--- src/rtl/ldm_mem_port.sv ---
// Memory-side responder for LDM/STM block transfers: bus beat issue, load return, base writeback.
// Optional LDM_MEM_ALIGN_CHK_EN adds o_align_err and suppresses bus beats for a misaligned base.
module ldm_mem_port #(
  parameter int OUTST = 2
) (
  input  logic        clk,
  input  logic        rst_n,
  input  logic        en,
  input  logic        i_blk_start,
  input  logic [31:0] i_base,
  input  logic        i_u,
  input  logic        i_l,
  input  logic        i_w,
  input  logic [4:0]  i_cnt,
  input  logic        i_mem_vld,
  input  logic [31:0] i_offset,
  input  logic [3:0]  i_reg_code,
  output logic        o_stall,
  output logic        o_bus_req,
  output logic        o_bus_we,
  output logic [31:0] o_bus_addr,
  output logic [31:0] o_bus_wdata,
  input  logic        i_bus_gnt,
  input  logic        i_bus_rvld,
  input  logic [31:0] i_bus_rdata,
  output logic [3:0]  o_rf_raddr,
  input  logic [31:0] i_rf_rdata,
  output logic        o_rf_we,
  output logic [3:0]  o_rf_waddr,
  output logic [31:0] o_rf_wdata,
  output logic        o_busy
`ifdef LDM_MEM_ALIGN_CHK_EN
  ,
  output logic        o_align_err
`endif
);

  localparam logic [1:0] IDLE  = 2'd0;
  localparam logic [1:0] XFER  = 2'd1;
  localparam logic [1:0] DRAIN = 2'd2;
  localparam logic [1:0] WB    = 2'd3;

  localparam int PW = (OUTST > 1) ? $clog2(OUTST) : 1;
  localparam int CW = $clog2(OUTST + 1);

  logic [1:0]    state;
  logic [31:0]   base_q;
  logic          u_q, l_q, w_q;
  logic [4:0]    cnt_q, beats_left;
  logic [3:0]    fifo [OUTST];
  logic [PW-1:0] wr_ptr, rd_ptr;
  logic [CW-1:0] count;
  logic          rf_we_q;
  logic [3:0]    rf_waddr_q;
  logic [31:0]   rf_wdata_q;
  logic          align_q;

  logic        in_xfer, full, take, push, pop, drain_done, store_beat;
  logic [31:0] sum, wb_val;

  // Handshake: a beat transfers when o_bus_req & i_bus_gnt in the same cycle; the sequencer
  // holds the beat while o_stall is high. Load data returns in request order on i_bus_rvld.
  assign in_xfer    = (state == XFER);
  assign full       = (count == CW'(OUTST));
  assign store_beat = in_xfer & ~l_q;
  assign o_bus_req  = i_mem_vld & in_xfer & ~align_q & ~(l_q & full);
  assign take       = align_q ? (i_mem_vld & in_xfer) : (o_bus_req & i_bus_gnt);
  assign o_stall    = i_mem_vld & ~take;
  assign o_bus_we   = o_bus_req & ~l_q;
  assign sum        = u_q ? (base_q + i_offset) : (base_q - i_offset);
  assign o_bus_addr = {sum[31:2], 2'b00};
  assign o_rf_raddr  = store_beat ? i_reg_code : 4'd0;
  assign o_bus_wdata = store_beat ? i_rf_rdata : 32'd0;
  assign wb_val     = u_q ? (base_q + {25'd0, cnt_q, 2'b00}) : (base_q - {25'd0, cnt_q, 2'b00});

  assign push       = en & o_bus_req & i_bus_gnt & l_q;
  assign pop        = en & i_bus_rvld & (count != '0);
  assign drain_done = (count == '0) & ~i_bus_rvld;

  assign o_busy     = (state != IDLE);
  assign o_rf_we    = rf_we_q & en;
  assign o_rf_waddr = rf_waddr_q;
  assign o_rf_wdata = rf_wdata_q;

  always_ff @(posedge clk or negedge rst_n) begin
    if (!rst_n) begin
      state      <= IDLE;
      base_q     <= '0;
      u_q        <= 1'b0;
      l_q        <= 1'b0;
      w_q        <= 1'b0;
      cnt_q      <= '0;
      beats_left <= '0;
    end else if (en) begin
      case (state)
        IDLE: if (i_blk_start) begin
          state      <= XFER;
          base_q     <= i_base;
          u_q        <= i_u;
          l_q        <= i_l;
          w_q        <= i_w;
          cnt_q      <= i_cnt;
          beats_left <= i_cnt;
        end
        XFER: if (take) begin
          beats_left <= beats_left - 5'd1;
          if (beats_left == 5'd1) state <= DRAIN;
        end
        // A misaligned block never touched memory, so there is no base update either.
        DRAIN: if (drain_done) state <= align_q ? IDLE : WB;
        default: state <= IDLE;
      endcase
    end
  end

  always_ff @(posedge clk or negedge rst_n) begin
    if (!rst_n) begin
      wr_ptr <= '0;
      rd_ptr <= '0;
      count  <= '0;
    end else begin
      if (push) wr_ptr <= (wr_ptr == PW'(OUTST - 1)) ? '0 : wr_ptr + 1'b1;
      if (pop)  rd_ptr <= (rd_ptr == PW'(OUTST - 1)) ? '0 : rd_ptr + 1'b1;
      if (push & ~pop)      count <= count + 1'b1;
      else if (pop & ~push) count <= count - 1'b1;
    end
  end

  always_ff @(posedge clk) begin
    if (push) fifo[wr_ptr] <= i_reg_code;
  end

  // Load returns and the base writeback share the write port; they never coincide because
  // DRAIN only exits on a cycle with no returning data.
  always_ff @(posedge clk or negedge rst_n) begin
    if (!rst_n) begin
      rf_we_q    <= 1'b0;
      rf_waddr_q <= '0;
      rf_wdata_q <= '0;
    end else if (en) begin
      if (pop) begin
        rf_we_q    <= 1'b1;
        rf_waddr_q <= fifo[rd_ptr];
        rf_wdata_q <= i_bus_rdata;
      end else if (state == DRAIN && drain_done && !align_q) begin
        rf_we_q    <= w_q;
        rf_waddr_q <= 4'd0;
        rf_wdata_q <= wb_val;
      end else begin
        rf_we_q    <= 1'b0;
        rf_waddr_q <= '0;
        rf_wdata_q <= '0;
      end
    end
  end

`ifdef LDM_MEM_ALIGN_CHK_EN
  always_ff @(posedge clk or negedge rst_n) begin
    if (!rst_n)                                  align_q <= 1'b0;
    else if (en && state == IDLE && i_blk_start) align_q <= (i_base[1:0] != 2'b00);
  end
  assign o_align_err = align_q;
`else
  assign align_q = 1'b0;
`endif

endmodule

--- config.mk ---
export PLATFORM = ihp-sg13g2
export DESIGN_NAME = ldm_mem_port
export DESIGN_NICKNAME = d
export VERILOG_FILES = /design/src/rtl/ldm_mem_port.sv
export SDC_FILE = /design/constraint.sdc
export NUM_CORES = 1
export LEC_CHECK = 0
export BUFFER_PORTS_ARGS = -buffer_cell sg13g2_buf_2
export CAP_MARGIN = 25
export CORE_MARGIN = 22
export CORE_UTILIZATION = 45
export CTS_BUF_LIST = sg13g2_buf_16
export CTS_CLUSTER_SIZE = 5
export DETAILED_ROUTE_END_ITERATION = 7
export HOLD_SLACK_MARGIN = 0.12
export PLACE_DENSITY = 0.68
export SLEW_MARGIN = 10
export SYNTH_ARGS = -nofsm -noshare
export SYNTH_HDL_FRONTEND = slang
export SYNTH_SLANG_ARGS = --single-unit
--- constraint.sdc ---
create_clock -name clk -period 6.53 [get_ports clk]
set_input_delay 0.3265 -clock clk [delete_from_list [all_inputs] [get_ports clk]]
set_output_delay 0.3265 -clock clk [all_outputs]
set_load 0.02 [all_outputs]
# After elaboration in Yosys (flattened, before gate mapping)
# Memories as Yosys holds them, arrays and structs flattened.
# Index checks and enable logic that the tools add are counted.
# totals
ramBits,8
mem_bits_ro,0
ff_bits,88
out_inout_bits,109
n_memories,1
latch_bits,0
# mem_list
memory,words,word_bits,read_ports,rd_clocked_by_memory_dff,write_ports,line_no,source
fifo,2,4,1,0,1,50,logic [3:0] fifo [OUTST];
# op_classes
add_sub_neg,9
n_reduce_logical,10
n_shift,0
n_mul,0
eq_ne,8
n_mux,23
n_lt_le_gt_ge,0
bitwise,22
div_mod_pow,0
# op_table
cell,count
$mux W32,5
$add A32 B32 Y32,1
$add A32 B7 Y32,1
$sub A32 B32 Y32,1
$sub A32 B7 Y32,1
$and A1 B1 Y1,16
$mux W2,6
$mux W5,2
$pmux W5 S2,1
$mux W4,2
$reduce_bool A2 Y1,4
$mux W1,6
$not A1 Y1,6
$pmux W2 S3,1
$eq A5 B1 Y1 const B,1
$reduce_and A5 Y1,1
$sub A5 B1 Y5 const B,1
$eq A2 B2 Y1 const B,2
$logic_not A2 Y1,2
$ne A2 B1 Y1 const B,2
$ne A2 B2 Y1 const B,2
$reduce_and A4 Y1,1
$reduce_and A3 Y1,1
$add A1 B1 Y1 const B,2
other kinds (4),4

# Depth between registers and ports, before layout
# Gate-level depths: netlist of run 1.
# logic_depth
ltp_word,11
depth_mapped,19

# Worst setup path after synthesis of run 1
# No wires, ideal clock.
# synth_path
path_type,in2out
from,input port i_offset[0]
to,output port o_bus_addr[28]
cell_stages,18
arrival_ps,2655
slack_ps,3548
n_path_buf,4
required_ps,6203
cell_sequence,buf_16 -> or4_1 -> buf_4 -> nor2_2 -> nand4_1 -> buf_4 -> nor4_1 -> buf_2 -> mux2_1 -> nor4_1 -> nand3_1 -> nand3_1 -> a21oi_2 -> nor4_2 -> a221oi_1 -> or2_1 -> a221oi_1 -> xnor2_1
# synth_via
elab_chain_cells,2
word_cells_on_any_way,3
classes_between,add/sub (2); mux (1)
# synth_lines
item,line_no,source
from (decl),16,"input logic [31:0] i_offset,"
$sub A32 B32 Y32 / $add A32 B32 Y32 (equally long branches),70,assign sum = u_q ? (base_q + i_offset) : (base_q - i_offset);
$mux W32 *,70,
to (decl),21,"output logic [31:0] o_bus_addr,"
# Every way passes the cells marked *; elsewhere a longest branch is shown, timed or not.

# Worst setup path in the final report of run 1
# layout_path
from,register u_q
to,output port o_bus_addr[31]
# layout_via
elab_chain_cells,1
# layout_lines
item,line_no,source
from (decl),48,"logic u_q, l_q, w_q;"
from (signal assigned),99,u_q <= i_u;
$mux W32,70,
# Every way passes these cells.

==> impl_metrics.ini, run 1 <==
[finish]
layout_commonest_cell = buf_2
fin_cells = 1639
fillCellCount = 2268
final_core_util_pct = 53.4
drive_gt1_share_pct = 17.3
final_cell_mix = 253 x buf_2, 144 x o21ai_1, 122 x nand2_1
final_nets = 1788
area_growth_pct = 16.3
diodes = 0

[status]
status = finished, violations left
violations = max-fanout violations

[timing]
rsz0062_at_grt = false
tns_ns = 0
drv_slew = 0
tightest_slew_ns = 0.518
slew_headroom_pct = 79.3
clock_skew_ns = 0.0297
drv_fanout = 1
finalCritPeriodShare_pct = 58.7
fmax_ghz = 0.261
setup_viol = 0
finalHoldViolCount = 0
period_minus_slack_ns = 3.84

[clocking]
clk_pin_slew_worst_paths_ns = 0.03
cts_tree = done
hold_buffers = 0
cts_sinks = 96
cts_resized = 0
cts_setup_buffers = 0
clk_path_buf_depth = 2
cts_buffers = 17
clock_latency_ns = 0.23
cts_root_buf = buf_16
cts_max_level = 4

[place]
port_buffers = 253
dpl.cell_count = 1622
dpl.hpwl_mm = 39.7
gp_congestion = 0.578

[logic_synthesis]
ys.warnings.count = 1
ys_seq_area_share_pct = 27.2
synth_top_cell_area_share_pct = 27.2
ys_ff_latch = 96
avgSynthCellArea_um2 = 12.6
synth_comb_area_leader = simple AND/OR/NAND/NOR gates
syn_inst = 1372
synthXorXnorAreaFrac_pct = 9.73
synthTopCellsByArea = dfrbpq_1 27%, xnor2_1 7.6%, o21ai_1 7.5%
ys.flop_type = dfrbpq_1
synth.mux.area_fraction_pct = 4.40
synth_largest_area_cell = dfrbpq_1
synth_compound_area_share_pct = 20.7
synthSimpleGateAreaFrac_pct = 29.6
netlist_area_mm2 = 0.0173
ys_types = 38

[floorplanning]
core-area_mm2 = 0.0378
die_y_um = 240
design.portCount = 256
row_count = 51
n_tap_cell = 0
start_util_pct = 45.9
die-area_mm2 = 0.0577
fp.dieW_um = 240

[routing]
metal4_length_mm = 1.87
wl_mm = 47.1
dr.pass1.iters = 5
detail_route.vias_per_cell = 6.45
num_vias = 10600
topRoutingLayerUsed = Metal5
drtIter0Drc = 576
wl_per_cell_um = 28.8
wl_metal3_mm = 20.8
drtAntennaViolNets = 0
drc = 0
metal2_length_mm = 24.5

[critical_path]
crit_arrival_ns = 3.51
cpMostUsedCell = buf_1
end_kind = output port
crit_slowest_cell = a221oi_1
worstSetupPathType = reg -> out
worstPathRequired_ns = 6.20
critPathLaunchType = flop
slowest_delay_ns = 0.30
worstPathCellList = buf_1 -> buf_1 -> buf_1 -> buf_1 -> buf_1 -> buf_1 -> buf_1 -> buf_1 -> a21oi_1 -> xnor2_1 -> xnor2_1 -> nand2_1 -> a21oi_2 -> o21ai_1 -> a221oi_1 -> o21ai_1 -> a21oi_1 -> xnor2_1 -> buf_2
crit_fanout = 8

[power_and_ir_drop]
leakage_nw = 1190
power.density_mw_per_mm2 = 217
ir_worst_vdd_mv = 15.8
p_total_w = 0.00438

[global_routing]
grt_max_degree = 17
track_usage_pct = 10.5
grt_first_pass_wirelength_mm = 70.5
grt_pass1_vias = 10300
overflow = 0
grt_antenna_before_repair = 0

[flow_run]
maxCapViolations = 0

[min_path]
hp-class = in -> reg
[flip-flops by register name, summed over array words and instances (netlist names)]
signal	count
base_q	32
beats_left	5
cnt_q	5
count	2
fifo	8
l_q	1
o_rf_waddr	4
o_rf_wdata	32
rd_ptr	1
rf_we_q	1
state	2
u_q	1
w_q	1
wr_ptr	1
[where the power goes]
part	internal (W)	total (W)	switching, W
combinational	0.00103	0.00260	0.00157
sequential	0.00107	0.00121	0.000139
clock	0.000375	0.000568	0.000191
[per-stage QoR]
| stage | hold slack, ns | setup slack (ns) | cell area [um^2] |
|---|---|---|---|
| final | 0.253 | 2.69 | 20100 |
| after global routing | 0.189 | 2.36 | 20100 |
| after CTS | 0.239 | 2.74 | 20100 |
| after detailed placement | 0.281 | 2.81 | 19400 |
| after global placement | 0.280 | 2.89 | 19400 |
| after floorplan | 0.269 | 3.55 | 17400 |
[worst max-delay path: cells and delay by family, from the launching register on]
family / cells / cell delay [ns]
buf+inv: 9 / 1.64
flops: 1 / 0.20
simple gates: 1 / 0.09
compound gates: 6 / 0.83
xor+xnor: 3 / 0.52
[logic make-up after synthesis]
family | Yosys count
muxes | 42
AOI/OAI and AO/OA | 361
DFF | 96
other | 2
buffers and inverters | 179
and+or+nand+nor | 576
xor gates and xnor gates | 116
[area by class of cell]
| cell class | count | area, um^2 | share of cell area (%) |
|---|---|---|---|
| clock buffer | 17 | 771 | 3.83 |
| inverter | 48 | 263 | 1.31 |
| multi-input combinational | 1095 | 11200 | 55.4 |
| sequential | 96 | 4700 | 23.3 |
| tie | 10 | 72.6 | 0.360 |
| timing repair buffer | 373 | 3170 | 15.7 |
[cells in the mapped netlist (2+ instances only)]
library cell    n
buf_8           5
nor2_1        117
nor4_1         30
or2_1          18
inv_1          47
nand2b_1       24
buf_2          25
a22oi_1        67
a21oi_2         2
or3_1          12
and4_1          8
nor4_2          4
nor2b_1        30
and3_1         11
nor3_2          3
nand3_1        47
nor2_2          2
a21oi_1       108
and2_1         76
nor3_1         42
dfrbpq_1       96
buf_4           7
o21ai_1       144
or4_1           4
mux2_1         42
nand4_1        18
buf_1          93
a21o_1         19
nand3b_1        7
a221oi_1       21
xor2_1         25
nand2_1       122
xnor2_1        91
[final timing paths]
kind	slack, ns	depth (start not counted)	startpoint	end
min	0.25	3	i_u	u_q
min reg2reg	0.28	2	w_q	rf_we_q
min in group asynchronous	0.40	1	rst_n	base_q[10]
max	2.69	19	u_q	o_bus_addr[31]
max reg2reg	3.89	15	u_q	o_rf_wdata[29]
max in group asynchronous	5.15	5	rst_n	o_rf_wdata[16]
[metal layers]
layer | vias up | track usage, %
Metal5 | - | 0
Metal1 | 5349 | -
Metal2 | 4905 | 26.4
Metal3 | 314 | 16.4
Metal4 | 4 | 0.136
No activity file was read; power rests on OpenSTA's default activity.
==> inputs of run 2 (changes only) <==
--- a/config.mk
+++ b/config.mk
@@ -5,6 +5,7 @@
 export SDC_FILE = /design/constraint.sdc
 export NUM_CORES = 1
 export LEC_CHECK = 0
+export ABC_AREA = 1
 export BUFFER_PORTS_ARGS = -buffer_cell sg13g2_buf_2
 export CAP_MARGIN = 25
 export CORE_MARGIN = 22
@@ -13,7 +14,7 @@
 export CTS_CLUSTER_SIZE = 5
 export DETAILED_ROUTE_END_ITERATION = 7
 export HOLD_SLACK_MARGIN = 0.12
-export PLACE_DENSITY = 0.68
+export PLACE_DENSITY = 0.73
 export SLEW_MARGIN = 10
 export SYNTH_ARGS = -nofsm -noshare
 export SYNTH_HDL_FRONTEND = slang
==> constraint.sdc (replaced) <==
create_clock -name clk -period 3.31 [get_ports clk]
set_input_delay 0.1655 -clock clk [delete_from_list [all_inputs] [get_ports clk]]
set_output_delay 0.1655 -clock clk [all_outputs]
set_load 0.02 [all_outputs]
==> impl_metrics.ini, run 2 <==
[critical_path]
crit_slowest_cell = nand3_1
r2r-end = o_rf_wdata[30]
worstPathRequired_ns = 3.14
critPathLaunchType = input port
slowest_delay_ns = 0.17
worstSetupPathType = in -> out
r2r_slack_ns = 0.44
reg2regPathDepth = 31
crit_arrival_ns = 3.11
crit_fanout = 4
cpMostUsedCell = buf_1
worstReg2RegStart = u_q
end_kind = output port

[finish]
multi_input_area_mm2 = 0.00785
area_growth_pct = 31.8
postLayoutCellArea_mm2 = 0.0181
final_nets = 1680
seqCellArea_mm2 = 0.00470
final_cell_mix = 259 x buf_2, 164 x inv_1, 162 x nand2_1
final_core_util_pct = 59.7
drive_gt1_share_pct = 23.3
diodes = 0
fillCellCount = 1733
layout_commonest_cell = buf_2

[global_routing]
track_usage_pct = 9.72
grt_max_degree = 17
grt_first_pass_wirelength_mm = 53.7
grt_pass1_vias = 8232
grt_antenna_before_repair = 0
overflow = 0

[min_path]
min_from = i_cnt[2]
hp-class = in -> reg
holdPathEnd = cnt_q[2]
whs_path_depth = 3

[flow_run]
maxCapViolations = 0

[place]
place_area_mm2 = 0.0163
dp_slack_ns = 0.0102
gp_congestion = 0.649
dpl.hpwl_mm = 29.2
port_buffers = 253

[timing]
finalHoldViolCount = 0
setup_viol = 0
finalCritPeriodShare_pct = 99.1
drv_fanout = 1
slew_headroom_pct = 84.8
fmax_ghz = 0.305
period_minus_slack_ns = 3.28
drv_slew = 0
setup_slack_ns = 0.0308
tightest_slew_ns = 0.382
rsz0062_at_grt = true
clock_skew_ns = 0.0147

[floorplanning]
n_tap_cell = 0
fp.dieW_um = 219
core-area_mm2 = 0.0304
die_y_um = 219
die-area_mm2 = 0.0479
start_util_pct = 45.3
row_count = 46
design.portCount = 256

[power_and_ir_drop]
power.density_mw_per_mm2 = 442
power_frac_comb_pct = 57.1
leakage_nw = 875
p_sw_w = 0.00333
p_int_w = 0.00470
seqPwrFrac_pct = 29.2
p_clk_share_pct = 13.7
swShare_pct = 41.5
ir_worst_vdd_mv = 10.5
p_total_w = 0.00803

[routing]
drtAntennaViolNets = 0
dr.pass1.iters = 4
wl_metal3_mm = 16.6
metal4_length_mm = 1.11
detail_route.vias_per_cell = 5.42
drtIter0Drc = 304
drc = 0
metal2_length_mm = 18.2
num_vias = 8305
wl_per_cell_um = 23.5
wl_mm = 35.9

[clocking]
clk_path_buf_depth = 2
cts_root_buf = buf_16
cts_sinks = 96
cts_max_level = 4
cts_tree = done
clk_pin_slew_worst_paths_ns = 0.03
clock_latency_ns = 0.23
cts_buffers = 17

[logic_synthesis]
synth_largest_area_cell = dfrbpq_1
ys_types = 33
syn_inst = 1147
synth_common_cells = 180 x nand2_1, 165 x inv_1, 124 x a21oi_1
synthTopCellsByArea = dfrbpq_1 34%, nand2_1 9.5%, a21oi_1 8.2%
synthXorXnorAreaFrac_pct = 9.18
synth_most_common_cell = nand2_1
synth_top_cell_area_share_pct = 34.2
synth.mux.area_fraction_pct = 0.396
ys_ff_latch = 96
synth_comb_area_leader = simple AND/OR/NAND/NOR gates
ys_seq_area_share_pct = 34.2
ys.warnings.count = 1
ys.flop_type = dfrbpq_1
synth_compound_area_share_pct = 17.4
netlist_area_mm2 = 0.0138
synthSimpleGateAreaFrac_pct = 29.4
avgSynthCellArea_um2 = 12.0

[status]
violations = max-fanout violations
status = finished, violations left
## run 2: cell count changes in the layout (fill, tap and decap cells not counted), sizes merged, moves of 37 or more
cell         delta
and2           -70
dlygate4sd3    +37
inv           +121
mux2           -39
nand2          +82
nor3           -37
o21ai          -54
## run 2: repair_timing
action                                  in CTS  in global routing
endpoints found under the hold margin       30                  7
setup buffers                                1                 47
endpoints found under the setup margin       2                 12
gates resized for setup                      1                 41
hold buffers                                30                  7
pin swaps                                    0                 29
## run 2: critical path: cells and delay by family
| family | cells | cell delay (ns) |
|---|---|---|
| and+or+nand+nor | 16 | 1.70 |
| buffers and inverters | 14 | 1.12 |
| xor gates and xnor gates | 1 | 0.13 |
## run 2: kinds of logic after synthesis
| logic type | Yosys count |
|---|---|
| compound gates | 254 |
| xor+xnor | 87 |
| buf+inv | 214 |
| flops | 96 |
| mux | 3 |
| other cells | 2 |
| simple gates | 491 |
## run 2: final cells by class
| type | instances | area share [%] |
|---|---|---|
| clock buffer | 17 | 4.25 |
| inverter | 169 | 5.14 |
| multi-input combinational | 835 | 43.3 |
| sequential | 96 | 25.9 |
| tie | 10 | 0.400 |
| timing repair buffer | 404 | 21.0 |
## run 2: worst max-delay path by stage
stage	startpoint	cells past startpoint	end
3_3_place_gp	i_offset[0]	35	o_bus_addr[31]
5_1_grt	i_offset[3]	36	o_bus_addr[31]
4_1_cts	u_q	37	o_bus_addr[31]
3_5_place_dp	i_offset[0]	35	o_bus_addr[31]
2_1_floorplan	i_offset[0]	30	o_bus_addr[31]
6_report	i_offset[3]	31	o_bus_addr[18]
## run 2: routing by layer
layer	track usage [%]	vias to the layer above	share of wire (%)
Metal4	0	2	3.1
Metal2	23.0	3639	51
Metal1	-	4501	-
Metal3	16.6	163	46
Metal5	0	-	0.025
## run 2: power by group through the flow
stage | registers [W] | logic [W] | clock network, W
finish | 0.00234 | 0.00459 | 0.00110
detailed placement | 0.00235 | 0.00426 | 0
floorplan | 0.00233 | 0.00303 | 0
global placement | 0.00234 | 0.00419 | 0
global route | 0.00238 | 0.00510 | 0.00116
CTS | 0.00234 | 0.00430 | 0.00112
## run 2: stage by stage
stage                     TNS [ns]  cells  hold WS [ns]
after global routing         -1.62   1531         0.123
after detailed placement         0   1434         0.281
after global placement           0   1434         0.276
final                            0   1531         0.144
after floorplan                  0   1155         0.263
after CTS                        0   1482         0.120
==> inputs of run 3 (changes only) <==
--- a/config.mk
+++ b/config.mk
@@ -14,8 +14,7 @@
 export CTS_CLUSTER_SIZE = 5
 export DETAILED_ROUTE_END_ITERATION = 7
 export HOLD_SLACK_MARGIN = 0.12
-export PLACE_DENSITY = 0.73
-export SLEW_MARGIN = 10
+export PLACE_DENSITY = 0.72
 export SYNTH_ARGS = -nofsm -noshare
 export SYNTH_HDL_FRONTEND = slang
 export SYNTH_SLANG_ARGS = --single-unit
==> impl_metrics.ini, run 3 (same netlist as run 2, synthesis figures left out) <==
[status]
status = finished, violations left
violations = max-fanout violations

[clocking]
cts_root_buf = buf_16
cts_max_level = 4
clk_pin_slew_worst_paths_ns = 0.02
clock_latency_ns = 0.22
clk_path_buf_depth = 2
cts_tree = done
cts_sinks = 96
cts_buffers = 17

[global_routing]
grt_first_pass_wirelength_mm = 53.9
grt_antenna_before_repair = 0
grt_pass1_vias = 8408
grt_max_degree = 17
overflow = 0
track_usage_pct = 9.70

[finish]
final_cell_mix = 255 x buf_2, 162 x inv_1, 152 x nand2_1
final_nets = 1678
layout_commonest_cell = buf_2
area_growth_pct = 32.0
drive_gt1_share_pct = 24.2
fillCellCount = 1730
fin_cells = 1529
diodes = 0

[power_and_ir_drop]
leakage_nw = 873
ir_worst_vdd_mv = 8.08
power.density_mw_per_mm2 = 445

[critical_path]
crit_slowest_cell = dfrbpq_2
worstPathRequired_ns = 3.14
r2r-end = o_rf_wdata[31]
critPathLaunchType = flop
end_kind = output port
slowest_delay_ns = 0.22
worstReg2RegStart = u_q
crit_arrival_ns = 2.97
cpMostUsedCell = buf_1
crit_fanout = 7
worstSetupPathType = reg -> out
reg2regPathDepth = 27
cp-startpoint = u_q
r2r_slack_ns = 0.38

[routing]
wl_mm = 35.7
drc = 0
detail_route.vias_per_cell = 5.50
wl_per_cell_um = 23.3
dr.pass1.iters = 4
num_vias = 8414
drtIter0Drc = 312
drtAntennaViolNets = 0

[floorplanning]
die-area_mm2 = 0.0479
row_count = 46
design.portCount = 256
core-area_mm2 = 0.0304
n_tap_cell = 0
fp.dieW_um = 219
die_y_um = 219
start_util_pct = 45.3

[place]
port_buffers = 253
dpl.cell_count = 1435
dpl.hpwl_mm = 28.8
gp_congestion = 0.639

[min_path]
min_from = i_base[18]
hp-class = in -> reg
holdPathEnd = base_q[18]
whs_path_depth = 3

[timing]
slew_headroom_pct = 85.0
drv_slew = 0
rsz0062_at_grt = true
hold_ws_ns = 0.142
period_minus_slack_ns = 3.14
tightest_slew_ns = 0.376
finalHoldViolCount = 0
clock_skew_ns = 0.00324
finalCritPeriodShare_pct = 94.9
fmax_ghz = 0.318
drv_fanout = 1
setup_viol = 0

[flow_run]
maxCapViolations = 0
[run 3: cell count changes in the layout (fill, tap and decap cells not counted), sizes merged]
cell	change
dlygate4sd3	-6
buf	+4
[run 3: worst max-delay path: cells and delay by family, from the launching register on]
family                 cells  cell delay, ns
and+or+nand+nor           20            1.53
buffers and inverters     12            0.81
DFF                        1            0.22
AOI/OAI and AO/OA          2            0.22
[run 3: layer usage]
metal	wire, um	track usage, %	part of all wire (%)
Metal4	862	0	2.4
Metal5	38	0	0.11
Metal3	16600	16.7	47
Metal2	18200	22.7	51
[run 3: stage by stage]
stage / area [um^2] / util (%) / power [W] / setup WS [ns] / TNS, ns
final: 18200 / 59.8 / 0.00808 / 0.170 / 0
after global routing: 18200 / 59.8 / 0.00868 / -0.187 / -1.06
after CTS: 17600 / 57.8 / 0.00775 / 0.0341 / 0
after detailed placement: 16300 / 53.6 / 0.00660 / 0.165 / 0
after global placement: 16300 / 53.6 / 0.00653 / 0.190 / 0
after floorplan: 13800 / - / 0.00537 / 0.590 / 0
[run 3: where the power goes]
group          switching, W  internal (W)
registers          0.000224       0.00213
logic               0.00276       0.00187
clock network      0.000360      0.000741
[run 3: cell type report]
cell class | instances | area (um^2) | share of cell area [%]
sequential | 96 | 4700 | 25.9
clock buffer | 17 | 771 | 4.24
tie | 10 | 72.6 | 0.399
multi-input combinational | 835 | 7900 | 43.5
inverter | 169 | 943 | 5.19
timing repair buffer | 402 | 3770 | 20.8
[run 3: how the worst max path moves through the flow]
stage | slack [ns] | to | cells after the start
floorplan | 0.59 | o_bus_addr[31] | 30
global placement | 0.19 | o_bus_addr[31] | 36
detailed placement | 0.17 | o_bus_addr[31] | 36
CTS | 0.03 | o_bus_addr[28] | 34
global route | -0.19 | o_bus_addr[31] | 35
finish | 0.17 | o_bus_addr[18] | 34
[run 3: timing repair]
item	CTS	global route
hold buffers	31	0
endpoints found under the hold margin	31	0
resized for setup	1	62
setup endpoints to repair	1	9
pin swaps	0	31
setup buffers	0	49
